--- config.mk ---
export PLATFORM = asap7
export DESIGN_NAME = lsu_hs_flat
export DESIGN_NICKNAME = d
export VERILOG_FILES = /design/src/rtl/lsu_hs_pkg.sv /design/src/rtl/lsu_hs_if.sv /design/src/rtl/lsu_hs_timeout_ctr.sv /design/src/rtl/lsu_hs.sv /design/src/flat_wrapper.sv
export SDC_FILE = /design/constraint.sdc
export NUM_CORES = 1
export LEC_CHECK = 0
export ABC_AREA = 1
export BUFFER_PORTS_ARGS = -buffer_cell BUFx2_ASAP7_75t_R
export CAP_MARGIN = 20
export CORE_MARGIN = 2
export CORE_UTILIZATION = 45
export CORNER = TC
export CTS_CLUSTER_DIAMETER = 30
export DETAILED_ROUTE_END_ITERATION = 10
export PLACE_DENSITY = 0.72
export SYNTH_ARGS = -nofsm -noshare
export SYNTH_HDL_FRONTEND = slang
export SYNTH_SLANG_ARGS = --single-unit
--- constraint.sdc ---
# times in ps, capacitances in fF
create_clock -name clk -period 290 [get_ports clk]
set_input_delay 72.5 -clock clk [delete_from_list [all_inputs] [get_ports clk]]
set_output_delay 72.5 -clock clk [all_outputs]
set_load 2 [all_outputs]
--- src/rtl/lsu_hs_pkg.sv ---
// Shared constants and state type for the handshaked load/store unit.
// Instruction layout: [15:14] class, [13:12] mode, [11:10] register, [9:0] address.
package lsu_pkg;

  localparam logic [1:0] CLASS_MEM  = 2'b01;
  localparam logic [1:0] MODE_LOAD  = 2'b00;
  localparam logic [1:0] MODE_STORE = 2'b01;

  localparam int unsigned CLASS_LO = 14;
  localparam int unsigned MODE_LO  = 12;
  localparam int unsigned REG_LO   = 10;
  localparam int unsigned ADDR_HI  = 9;

  typedef enum logic [1:0] {
    IDLE = 2'd0,
    REQ  = 2'd1,
    RESP = 2'd2
  } lsu_state_t;

endpackage

--- src/rtl/lsu_hs_if.sv ---
// Point-to-point memory port: valid/ack request from the LSU (master) to memory (slave).
interface lsu_hs_if #(
  parameter int unsigned DATA_W = 8,
  parameter int unsigned ADDR_W = 16
);

  logic              mem_req;
  logic              mem_we;
  logic [ADDR_W-1:0] mem_addr;
  logic [DATA_W-1:0] mem_wdata;
  logic [DATA_W-1:0] mem_rdata;
  logic              mem_ack;

  modport master (
    output mem_req, mem_we, mem_addr, mem_wdata,
    input  mem_rdata, mem_ack
  );

  modport slave (
    input  mem_req, mem_we, mem_addr, mem_wdata,
    output mem_rdata, mem_ack
  );

endinterface

--- src/rtl/lsu_hs_timeout_ctr.sv ---
// Wait-state counter for an outstanding memory request; o_expired flags the last
// allowed wait cycle so the LSU gives up after exactly TIMEOUT cycles of mem_req.
module lsu_timeout_ctr #(
  parameter int unsigned TIMEOUT = 15
) (
  input  logic clk,
  input  logic rst_n,
  input  logic i_clr,
  input  logic i_en,
  output logic o_expired
);

  localparam int unsigned CntW = $clog2(TIMEOUT + 1);
  localparam logic [CntW-1:0] LastCnt = CntW'(TIMEOUT - 1);

  logic [CntW-1:0] r_count;

  always_ff @(posedge clk or negedge rst_n) begin
    if (!rst_n) begin
      r_count <= '0;
    end else if (i_clr) begin
      r_count <= '0;
    end else if (i_en) begin
      r_count <= r_count + CntW'(1);
    end
  end

  assign o_expired = i_en && (r_count == LastCnt);

endmodule

--- src/rtl/lsu_hs.sv ---
// Load/store unit: decodes memory instructions, issues a valid/ack memory request with
// timeout, and returns a one-cycle done/err pulse plus a one-hot register write on loads.
module lsu_hs
  import lsu_pkg::*;
#(
  parameter int unsigned DATA_W    = 8,
  parameter int unsigned ADDR_W    = 16,
  parameter int unsigned NUM_REGS  = 4,
  parameter int unsigned INSTR_W   = 16,
  parameter int unsigned BASE_ADDR = 0,
  parameter int unsigned TIMEOUT   = 15
) (
  input  logic                       clk,
  input  logic                       rst_n,
  input  logic                       instr_valid,
  input  logic [INSTR_W-1:0]         instr,
  output logic                       instr_ready,
  input  logic [NUM_REGS*DATA_W-1:0] reg_rdata,
  output logic [NUM_REGS-1:0]        reg_we,
  output logic [DATA_W-1:0]          reg_wdata,
  output logic                       done,
  output logic                       err,
  lsu_hs_if.master                   mem
);

  localparam int unsigned RegW = $clog2(NUM_REGS);

  lsu_state_t        r_state;
  lsu_state_t        w_state_d;
  logic [1:0]        r_mode;
  logic [RegW-1:0]   r_reg_idx;
  logic [ADDR_W-1:0] r_addr;
  logic [DATA_W-1:0] r_wdata;
  logic [DATA_W-1:0] r_rdata;
  logic              r_err;

  logic [1:0]          w_mode;
  logic [RegW-1:0]     w_reg_idx;
  logic                w_mode_ok;
  logic                w_accept;
  logic [ADDR_W-1:0]   w_addr;
  logic [DATA_W-1:0]   w_reg_sel;
  logic                w_in_req;
  logic                w_expired;
  logic                w_leave_req;
  logic                w_load_ok;
  logic [NUM_REGS-1:0] w_reg_onehot;

  assign w_mode    = instr[MODE_LO +: 2];
  assign w_reg_idx = instr[REG_LO +: RegW];
  assign w_mode_ok = (w_mode == MODE_LOAD) || (w_mode == MODE_STORE);
  assign w_accept  = (r_state == IDLE) && instr_valid && (instr[CLASS_LO +: 2] == CLASS_MEM);
  // Address arithmetic is done at ADDR_W so BASE_ADDR + field wraps naturally.
  assign w_addr    = ADDR_W'(BASE_ADDR) + ADDR_W'(instr[ADDR_HI:0]);

  always_comb begin
    w_reg_sel = '0;
    for (int i = 0; i < NUM_REGS; i++) begin
      if (w_reg_idx == RegW'(i)) begin
        w_reg_sel = reg_rdata[i*DATA_W +: DATA_W];
      end
    end
  end

  assign w_in_req    = (r_state == REQ);
  assign w_leave_req = w_in_req && (mem.mem_ack || w_expired);

  lsu_timeout_ctr #(
    .TIMEOUT (TIMEOUT)
  ) u_timeout_ctr (
    .clk       (clk),
    .rst_n     (rst_n),
    .i_clr     (!w_in_req || w_leave_req),
    .i_en      (w_in_req),
    .o_expired (w_expired)
  );

  always_comb begin
    w_state_d = r_state;
    unique case (r_state)
      IDLE: begin
        if (w_accept) begin
          w_state_d = w_mode_ok ? REQ : RESP;
        end
      end
      REQ: begin
        if (w_leave_req) begin
          w_state_d = RESP;
        end
      end
      RESP:    w_state_d = IDLE;
      default: w_state_d = IDLE;
    endcase
  end

  always_ff @(posedge clk or negedge rst_n) begin
    if (!rst_n) begin
      r_state   <= IDLE;
      r_mode    <= '0;
      r_reg_idx <= '0;
      r_addr    <= '0;
      r_wdata   <= '0;
      r_rdata   <= '0;
      r_err     <= 1'b0;
    end else begin
      r_state <= w_state_d;
      if (w_accept) begin
        r_mode    <= w_mode;
        r_reg_idx <= w_reg_idx;
        r_addr    <= w_addr;
        r_wdata   <= w_reg_sel;
        r_err     <= !w_mode_ok;
      end else if (w_in_req) begin
        // Ack wins over a coincident timeout.
        if (mem.mem_ack) begin
          if (r_mode == MODE_LOAD) begin
            r_rdata <= mem.mem_rdata;
          end
        end else if (w_expired) begin
          r_err <= 1'b1;
        end
      end else if (r_state == RESP) begin
        r_err <= 1'b0;
      end
    end
  end

  always_comb begin
    w_reg_onehot = '0;
    for (int i = 0; i < NUM_REGS; i++) begin
      w_reg_onehot[i] = (r_reg_idx == RegW'(i));
    end
  end

  assign instr_ready   = (r_state == IDLE);
  assign done          = (r_state == RESP);
  assign err           = done && r_err;
  assign w_load_ok     = done && !r_err && (r_mode == MODE_LOAD);
  assign reg_we        = w_load_ok ? w_reg_onehot : '0;
  assign reg_wdata     = r_rdata;

  assign mem.mem_req   = w_in_req;
  assign mem.mem_we    = w_in_req && (r_mode == MODE_STORE);
  assign mem.mem_addr  = r_addr;
  assign mem.mem_wdata = r_wdata;

endmodule
--- src/flat_wrapper.sv ---
// flat-port wrapper written by rule: the top's interface ports become plain ports
module lsu_hs_flat import lsu_pkg::*;
#(
  parameter int unsigned DATA_W    = 8,
  parameter int unsigned ADDR_W    = 16,
  parameter int unsigned NUM_REGS  = 4,
  parameter int unsigned INSTR_W   = 16,
  parameter int unsigned BASE_ADDR = 0,
  parameter int unsigned TIMEOUT   = 15
)
  (clk, rst_n, instr_valid, instr, instr_ready, reg_rdata, reg_we, reg_wdata, done, err, mem_mem_req, mem_mem_we, mem_mem_addr, mem_mem_wdata, mem_mem_rdata, mem_mem_ack);
  lsu_hs_if #(.DATA_W(DATA_W), .ADDR_W(ADDR_W)) mem_i ();
  input  logic clk;
  input  logic rst_n;
  input  logic instr_valid;
  input  logic [INSTR_W-1:0] instr;
  output logic instr_ready;
  input  logic [NUM_REGS*DATA_W-1:0] reg_rdata;
  output logic [NUM_REGS-1:0] reg_we;
  output logic [DATA_W-1:0] reg_wdata;
  output logic done;
  output logic err;
  output wire logic [$bits(mem_i.mem_req)-1:0] mem_mem_req;
  output wire logic [$bits(mem_i.mem_we)-1:0] mem_mem_we;
  output wire logic [$bits(mem_i.mem_addr)-1:0] mem_mem_addr;
  output wire logic [$bits(mem_i.mem_wdata)-1:0] mem_mem_wdata;
  input wire logic [$bits(mem_i.mem_rdata)-1:0] mem_mem_rdata;
  input wire logic [$bits(mem_i.mem_ack)-1:0] mem_mem_ack;
  assign mem_mem_req = mem_i.mem_req;
  assign mem_mem_we = mem_i.mem_we;
  assign mem_mem_addr = mem_i.mem_addr;
  assign mem_mem_wdata = mem_i.mem_wdata;
  assign mem_i.mem_rdata = mem_mem_rdata;
  assign mem_i.mem_ack = mem_mem_ack;
  lsu_hs #(.DATA_W(DATA_W), .ADDR_W(ADDR_W), .NUM_REGS(NUM_REGS), .INSTR_W(INSTR_W), .BASE_ADDR(BASE_ADDR), .TIMEOUT(TIMEOUT)) u_core (.clk(clk), .rst_n(rst_n), .instr_valid(instr_valid), .instr(instr), .instr_ready(instr_ready), .reg_rdata(reg_rdata), .reg_we(reg_we), .reg_wdata(reg_wdata), .done(done), .err(err), .mem(mem_i));
endmodule
==> flow_summary.yaml, run 1 <==
placed_design:
  placedCellCount: 434
  gp_congestion: 0.531
  port_buffers: 94
  hpwl_um: 617
finish:
  post-route-util_pct: 63.4
  antenna_cells: 0
  drive_above_1_share_pct: 34.4
  fin_nets: 450
  syn2layout_area_growth_pct: 35.4
  num-fill-cells: 409
  instances_no_fill: 450
routing:
  routed_wl_um: 738
  ant_nets: 0
  wl_per_cell_um: 1.64
  drt_first_pass_iters: 2
  vias: 2433
  route.detailed.drc: 0
  drt_iter0_drc: 50
  avgViaCountPerCell: 5.41
timing:
  finClkSkew_ps: 4.43
  hold_viol: 0
  worst_pin_slew_ps: 166
  setup_violations: 3
  finalWorstSetupSlack_ps: -0.750
  holdWs_ps: 31.1
  fin_crit_sh_pct: 100
  fin_crit_ps: 291
  slew_headroom_pct: 48.2
  rsz0062_at_grt: "true"
  drv_slew: 0
  max_freq_ghz: 3.44
global_route:
  gr-usage-all-layers_pct: 5.83
  gr-total-overflow: 0
  grt_pass1_wl_um: 1160
  grt_max_degree: 38
  grt_pass1_vias: 2318
floorplanning:
  die_h_um: 12.4
  rows: 30
  die_area_um2: 153
  ios: 101
  floorplan.initialDensity_pct: 46.8
  die_width_um: 12.4
  core_um2: 67.4
power:
  combPwrFrac_pct: 40.4
  p_clk_share_pct: 17.6
  power_frac_seq_pct: 42.0
  p_switching_uw: 157
  p_leak_uw: 0.0304
  peakVddDrop_v: 0.00229
  power.density_nw_per_um2: 10300
  p_int_uw: 284
  swShare_pct: 35.5
clock_tree:
  cts_tree: "built"
  clk_latency_ps: 51
  path_clk_slew_ps: 29
  cts_root_buf: "BUFx2"
  cts_max_path_buffers: 2
  htree_levels: 2
  cts-hold-fix-buffers: 0
  cts_sinks: 37
  cts_buffers: 5
synthesis:
  syn_area_um2: 31.6
  synth-seq-cells: 37
  synth_cells: 250
  synth.distinct_cells: 27
  yosysWarnings: 1
  synth_area_per_cell_um2: 0.126
  ys_seq_area_share_pct: 44.5
flow_run:
  drv_cap: 0
worst_setup_path:
  cp.arrival_ps: 218
  path_class: "flip-flop to primary output"
  ff2ff_path_depth: 7
  cp_max_fo: 5
  worstPathRequired_ps: 218
  end_kind: "primary output"
  startpoint_type: "flip-flop"
  regToRegSetupSlack_ps: 38
run_status:
  violations: "setup timing"
  outcome: "complete, but fails checks"
worst_hold_path:
  hp-class: "primary input to flip-flop"
  worstHoldPathCells: 2
## timing repair
action / in CTS / in global routing
gates cloned: 0 / 0
setup buffers: 4 / 5
gates resized for setup: 5 / 3
setup endpoints to repair: 6 / 7
pin swaps: 1 / 1
endpoints found under the hold margin: 0 / 0
## state kept, by name (all words and copies together) (netlist names)
name	count
u_core.mem.mem_addr	10
u_core.mem.mem_wdata	8
u_core.r_err	1
u_core.r_mode	2
u_core.r_reg_idx	2
u_core.r_state	2
u_core.reg_wdata	8
u_core.u_timeout_ctr.r_count	4
## cell families (layout without fill, tap and decap cells)
group	count (synthesis)	after routing	share of synthesized area, %
buffers and inverters	76	175	12.7
AND/OR/NAND/NOR	73	73	21.9
AO/OA/AOI/OAI	61	61	20.2
flip-flops	37	37	44.5
other	2	43	0.277
XOR/XNOR	1	1	0.508
## synthesized netlist by cell type (all sizes together)
library cell	instances	area share, %
AND4	1	0.32
DFFASRHQN	37	44
AND5	4	1.5
BUF	13	3.6
OA21	10	3.2
AO22	1	0.42
AND3	13	3.6
AND2	4	1.1
NAND3	2	1.4
OR3	1	0.28
NOR2	21	5.8
OAI22	7	3.2
NAND2	27	7.9
TIEHI	1	0.14
AOI21	3	1.1
XNOR2	1	0.51
OAI21	12	4.4
INV	63	9.1
AO21	28	7.8
TIELO	1	0.14
## cell usage in the layout (no fill, tap or decap), types with 2 or more instances in the layout
cell and count:
AND2x2 2, NAND2x1 25, AND3x1 13, AND2x4 2, BUFx3 15, DFFASRHQNx1 37
AO21x1 28, TIELOx1 6, TIEHIx1 37, OAI21x1 12, INVx1 60, NAND2x2 2
NOR2x1 20, OA21x2 10, AND5x1 4, OAI22x1 7, BUFx2 95, AOI21x1 3
## power groups by stage
stage	combinational (µW)	clock, µW	sequential, µW
after floorplan	116	0	187
after global placement	172	0	189
after detailed placement	173	0	190
after CTS	176	79.6	185
after global routing	190	83.4	187
final	178	77.6	185
## path summary, 6_finish.rpt
path | from | endpoint
max in group asynchronous | rst_n | u_core.reg_wdata[6]
min | instr[13] | u_core.r_state[0]
min in group asynchronous | rst_n | u_core.reg_wdata[5]
max reg2reg | u_core.r_state[0] | u_core.r_err
min reg2reg | u_core.mem.mem_addr[8] | u_core.mem.mem_addr[8]
max | u_core.r_state[1] | reg_we[2]
## layer usage
layer / wire length (µm) / share of wire, % / GRT usage [%] / vias up
M7: 0 / 0 / 0 / -
M6: 0 / 0 / 0 / 0
M5: 50 / 6.8 / 2.60 / 0
M4: 119 / 16 / 4.37 / 38
M3: 291 / 39 / 9.84 / 162
M2: 276 / 37 / 12.2 / 1228
M1: - / - / - / 1005
## worst max-delay path, stage by stage, from the launching register on
cell and delay (ps):
DFFASRHQNx1 66, BUFx3 27, NOR2x2 15, AND5x1 40, BUFx3 21
## metrics by stage
stage	TNS, ps	instance area [µm²]	setup WS [ps]	power [µW]
3_3_place_gp	0	41.1	42.2	361
4_1_cts	-52.8	42.1	-13.5	441
3_5_place_dp	0	41.1	38.3	363
5_1_grt	-46.7	42.7	-10.6	460
6_report	-1.72	42.7	-0.750	441
2_1_floorplan	0	33.3	55.1	303
## cell type report
type	count	area, µm²	share of cell area, %
Timing Repair Buffer	105	7.95	18.6
Inverter	63	2.87	6.73
Sequential cell	37	14.0	32.8
Multi-Input combinational cell	135	13.6	31.9
Tap cell	60	1.75	4.10
Clock buffer	7	0.612	1.43
Tie cell	43	1.88	4.40
Power figures use the tool's default switching activity.
==> run 2: changes to the inputs <==
Settings changed: ABC_AREA 1 to 0, PLACE_DENSITY 0.72 to 0.73.
Clock period 290 ps to 280 ps, I/O delays scaled along.
==> run 2 against run 1 <==
Net effect: the run still ends with setup timing unresolved; cell area is 5.4% lower; area after synthesis shrank 5.8%; global-route usage is essentially flat; highest routed layer unchanged.
==> flow_summary.yaml, run 2 <==
run_status:
  outcome: "complete, but fails checks"
  violations: "setup timing"
floorplanning:
  ios: 101
  floorplan.initialDensity_pct: 47.2
  die_h_um: 12.1
  die_width_um: 12.1
  core_um2: 63.0
  die_area_um2: 147
  rows: 29
worst_setup_path:
  ff2ff_path_depth: 7
  crit_chain: "INVx2, AND2x4, AND4x2, AND3x1, BUFx3"
  r2r-start: "u_core.r_state[0]"
  cp_max_fo: 4
  cp_slowest_stage_delay_ps: 71
  crit_slowest_cell: "DFFASRHQNx1"
  worstPathRequired_ps: 210
  regToRegSetupSlack_ps: 10
  r2r-end: "u_core.mem.mem_addr[0]"
  path_class: "flip-flop to primary output"
  cp.arrival_ps: 247
  end_kind: "primary output"
  startpoint_type: "flip-flop"
power:
  power_frac_seq_pct: 45.5
  total_power_uw: 466
  p_int_uw: 308
  p_clk_share_pct: 16.6
  power.density_nw_per_um2: 11500
  p_leak_uw: 0.0300
  peakVddDrop_v: 0.00274
  combPwrFrac_pct: 37.9
  swShare_pct: 33.9
  p_switching_uw: 158
routing:
  drt_iter0_drc: 87
  topRoutingLayerUsed: "M5"
  wl_m3_um: 290
  avgViaCountPerCell: 5.70
  routed_wl_um: 720
  m2_length_um: 253
  ant_nets: 0
  route.m4.wl_um: 119
  drt_first_pass_iters: 3
  wl_per_cell_um: 1.76
  vias: 2333
  route.detailed.drc: 0
placed_design:
  placedCellCount: 396
  pre_cts_slack_ps: 21.3
  place_area_um2: 38.8
  hpwl_um: 588
  port_buffers: 94
  gp_congestion: 0.569
synthesis:
  synth_cells: 214
  netlist_top_cells_count: "DFFASRHQNx1, INVx1, NAND2x1"
  yosysWarnings: 1
  syn_area_um2: 29.7
  ys_seq_area_share_pct: 47.2
  synth.most_common_cell: "DFFASRHQNx1"
  synth_comb_area_leader: "simple AND/OR/NAND/NOR gates"
  synth-seq-cells: 37
  synth_area_leaders: "DFFASRHQNx1, OA21x2, NAND2x1"
  synth_area_per_cell_um2: 0.139
  yosys_most_used_dff: "DFFASRHQNx1"
  yosys.area.top_type: "DFFASRHQNx1"
  synth_compound_area_share_pct: 18.5
  synth.distinct_cells: 27
  yosysTopAreaCellShare_pct: 47.2
  yosys.area_share.simple_pct: 21.8
  postSynth.asyncResetShare_pct: 100
  synth_adder_area_share_pct: 0
  synthXorXnorAreaFrac_pct: 0.540
timing:
  finClkSkew_ps: 4.62
  setup_violations: 6
  fin_crit_ps: 317
  max_freq_ghz: 3.15
  drv_slew: 0
  slew_headroom_pct: 48.7
  rsz0062_at_grt: "true"
  fin_crit_sh_pct: 113
  worst_pin_slew_ps: 164
  hold_viol: 0
  finalWorstSetupSlack_ps: -37.2
finish:
  drive_above_1_share_pct: 45.9
  final_cell_mix: "BUFx2, DFFASRHQNx1, TIEHIx1"
  multi_input_area_um2: 12.3
  final_common_cell: "BUFx2"
  regArea_um2: 14.0
  post-route-util_pct: 64.1
  antenna_cells: 0
  instances_no_fill: 409
  fin_nets: 410
  post-route-cell-area_um2: 40.4
  syn2layout_area_growth_pct: 36.0
  largest_reg_flops: 10
  num-fill-cells: 367
global_route:
  gr-usage-all-layers_pct: 5.79
  grt_max_degree: 46
  grt_pass1_wl_um: 1100
  grt_pass1_vias: 2140
  gr-total-overflow: 0
clock_tree:
  cts_tree: "built"
  cts_max_path_buffers: 2
  htree_levels: 2
  path_clk_slew_ps: 34
  cts_buffers: 5
  cts-hold-fix-buffers: 0
  clk_latency_ps: 52
  cts_root_buf: "BUFx2"
  cts_sinks: 37
worst_hold_path:
  worstHoldPathCells: 2
  min_to: "u_core.r_state[0]"
  min_from: "instr[13]"
  hp-class: "primary input to flip-flop"
flow_run:
  drv_cap: 0
-- run 2: cell types whose count changed in the layout (fill, tap and decap cells not counted), moves of 8 or more --
| cell | delta |
|---|---|
| OAI21x1 | -11 |
| AO21x1 | -11 |
| AND2x2 | +8 |
| INVx1 | -24 |
| OA222x2 | +8 |
| NOR2x1 | -8 |
| OA21x2 | +13 |
-- run 2: how the worst max path moves through the flow --
| stage | from | endpoint |
|---|---|---|
| floorplan | u_core.r_state[1] | reg_we[0] |
| global placement | u_core.r_state[1] | reg_we[1] |
| finish | u_core.r_state[1] | reg_we[1] |
| detailed placement | u_core.r_state[1] | reg_we[1] |
| global route | u_core.r_state[1] | reg_we[1] |
| CTS | u_core.r_state[1] | reg_we[1] |
-- run 2: repair_timing --
item,in CTS,in global routing
gates resized for setup,11,8
hold endpoints to repair,0,0
setup buffers,3,2
endpoints found under the setup margin,5,8
gates cloned,0,0
-- run 2: power groups by stage --
stage	logic (µW)	clock network (µW)	registers (µW)
after floorplan	116	0	214
after global placement	172	0	217
after detailed placement	173	0	217
after global routing	187	83.5	214
final	177	77.3	212
after CTS	176	78.4	212
-- run 2: area by class of cell --
type	instances	share of cell area, %
sequential	37	34.7
multi-input combinational	121	30.5
timing repair buffer	103	20.1
tie	43	4.66
inverter	39	4.37
tap	58	4.19
clock buffer	7	1.26
clock inverter	1	0.217
-- run 2: logic make-up (layout without fill, tap and decap cells) --
| family | Yosys count | count (layout) |
|---|---|---|
| XOR/XNOR | 1 | 1 |
| buffers and inverters | 54 | 150 |
| other | 2 | 43 |
| AO/OA/AOI/OAI | 50 | 50 |
| AND/OR/NAND/NOR | 70 | 70 |
| flip-flops | 37 | 37 |
-- run 2: critical path, delay by kind of cell (launching register included) --
family,cells,cell delay [ps]
DFF,1,71
buffers and inverters,2,35
and+or+nand+nor,3,88
-- run 2: metal layers --
metal / vias to the layer above / track usage [%]
M4: 47 / 4.43
M3: 184 / 9.31
M1: 918 / -
M7: - / 0
M2: 1184 / 11.9
M5: 0 / 3.32
M6: 0 / 0
-- run 2: metrics by stage --
stage	setup TNS, ps	hold slack [ps]
floorplan	0	48.8
global placement	0	70.7
detailed placement	0	70.5
CTS	-162	25.8
global route	-230	24.0
finish	-158	27.8
==> run 3: changes to the inputs <==
Settings changed: SKIP_CTS_REPAIR_TIMING from default to 1.
==> run 3 against run 2 <==
Net effect: the run still ends with setup timing unresolved; largest cell class unchanged; clock power hardly changed; hold slack better by 0.40 ps; setup slack worse by 0.48 ps; cell count is 0.24% lower; via count is 0.30% higher; global-route usage hardly changed; utilization is 0.23 points lower; critical path depth stayed put; sequential power hardly changed.
==> flow_summary.yaml, run 3 (synthesized netlist as in run 2, its figures left out) <==
routing:
  vias: 2340
  m2_length_um: 254
  wl_m3_um: 290
  avgViaCountPerCell: 5.74
  route.detailed.drc: 0
  routed_wl_um: 714
  drt_iter0_drc: 102
  ant_nets: 0
  wl_per_cell_um: 1.75
  route.m4.wl_um: 112
  drt_first_pass_iters: 2
global_route:
  grt_pass1_vias: 2113
  grt_pass1_wl_um: 1090
  gr-total-overflow: 0
  grt_max_degree: 46
  gr-usage-all-layers_pct: 5.74
finish:
  instances_no_fill: 408
  largest_reg_flops: 10
  drive_above_1_share_pct: 46.0
  antenna_cells: 0
  syn2layout_area_growth_pct: 35.5
  final_common_cell: "BUFx2"
  final_cell_mix: "BUFx2, DFFASRHQNx1, TIEHIx1"
  fin_nets: 409
timing:
  setup_violations: 8
  worst_pin_slew_ps: 164
  holdWs_ps: 28.2
  finalWorstSetupSlack_ps: -37.7
  max_freq_ghz: 3.15
  hold_viol: 0
  rsz0062_at_grt: "true"
  fin_crit_sh_pct: 113
  fin_crit_ps: 318
  slew_headroom_pct: 48.8
  drv_slew: 0
  finClkSkew_ps: 4.76
clock_tree:
  clk_latency_ps: 52
  cts_max_path_buffers: 2
  cts_tree: "built"
  cts_buffers: 5
  path_clk_slew_ps: 34
  htree_levels: 2
  cts_root_buf: "BUFx2"
  cts_sinks: 37
worst_setup_path:
  cp.arrival_ps: 248
  startpoint_type: "flip-flop"
  worstPathRequired_ps: 210
  cp_max_fo: 4
  path_class: "flip-flop to primary output"
  end_kind: "primary output"
power:
  p_leak_uw: 0.0296
  power.density_nw_per_um2: 11600
  peakVddDrop_v: 0.00275
floorplanning:
  core_um2: 63.0
  rows: 29
  die_h_um: 12.1
  floorplan.initialDensity_pct: 47.2
  die_area_um2: 147
  ios: 101
  die_width_um: 12.1
placed_design:
  port_buffers: 94
  gp_congestion: 0.569
  hpwl_um: 588
  placedCellCount: 396
flow_run:
  drv_cap: 0
run_status:
  violations: "setup timing"
  outcome: "complete, but fails checks"
worst_hold_path:
  hp-class: "primary input to flip-flop"
[run 3: cell types whose count changed in the layout (fill, tap and decap cells not counted)]
| cell | previous run | this run |
|---|---|---|
| BUFx3 | 12 | 13 |
| BUFx6f | 4 | 2 |
| NAND2x1 | 24 | 23 |
| NAND2x2 | 0 | 1 |
[run 3: metal layers]
metal	part of all wire, %	vias to the layer above	global-route usage, %
M5	7.8	0	3.23
M1	-	916	-
M2	36	1210	11.7
M3	41	167	9.31
M7	0	-	0
M6	0	0	0
M4	16	47	4.48
[run 3: area by class of cell]
cell class	count	area [µm²]
fillers	366	22.7
flip-flops and latches	37	14.0
multi-input cells	121	12.4
repair buffers	102	7.90
tie cells	43	1.88
inverters	39	1.76
well taps	58	1.69
clock buffers	7	0.510
clock inverters	1	0.0875
[run 3: power breakdown]
part | switching (µW) | leakage (µW) | internal [µW]
Sequential | 27.9 | 0.00678 | 184
Clock | 50.2 | 0.000580 | 26.9
Combinational | 79.8 | 0.0222 | 96.5
[run 3: metrics by stage]
step                      utilization [%]  instance area, µm²  setup TNS [ps]  setup WS (ps)  power, µW
after CTS                            62.5                39.4            -190          -43.1        464
after global routing                 63.9                40.3            -228          -47.3        485
final                                63.9                40.3            -166          -37.7        466
after floorplan                         -                31.5               0           13.8        330
after global placement               61.5                38.8               0           24.3        388
after detailed placement             61.5                38.8               0           21.3        390
[run 3: worst paths after layout]
kind | startpoint | to | slack (ps) | depth (start not counted)
worst max-delay path | u_core.r_state[1] | reg_we[1] | -38 | 5
worst min-delay path | instr[13] | u_core.r_state[0] | 28 | 2
worst max register to register | u_core.r_state[0] | u_core.mem.mem_wdata[5] | -0.3 | 7
worst min register to register | u_core.mem.mem_wdata[6] | u_core.mem.mem_wdata[6] | 69 | 2
max in group asynchronous | rst_n | u_core.mem.mem_addr[6] | 200 | 1
min in group asynchronous | rst_n | u_core.reg_wdata[1] | 40 | 1
[run 3: critical path: stages (launching register included)]
cell	delay [ps]
DFFASRHQNx1	71
INVx2	15
AND2x4	20
AND4x2	41
AND3x1	27
BUFx3	20
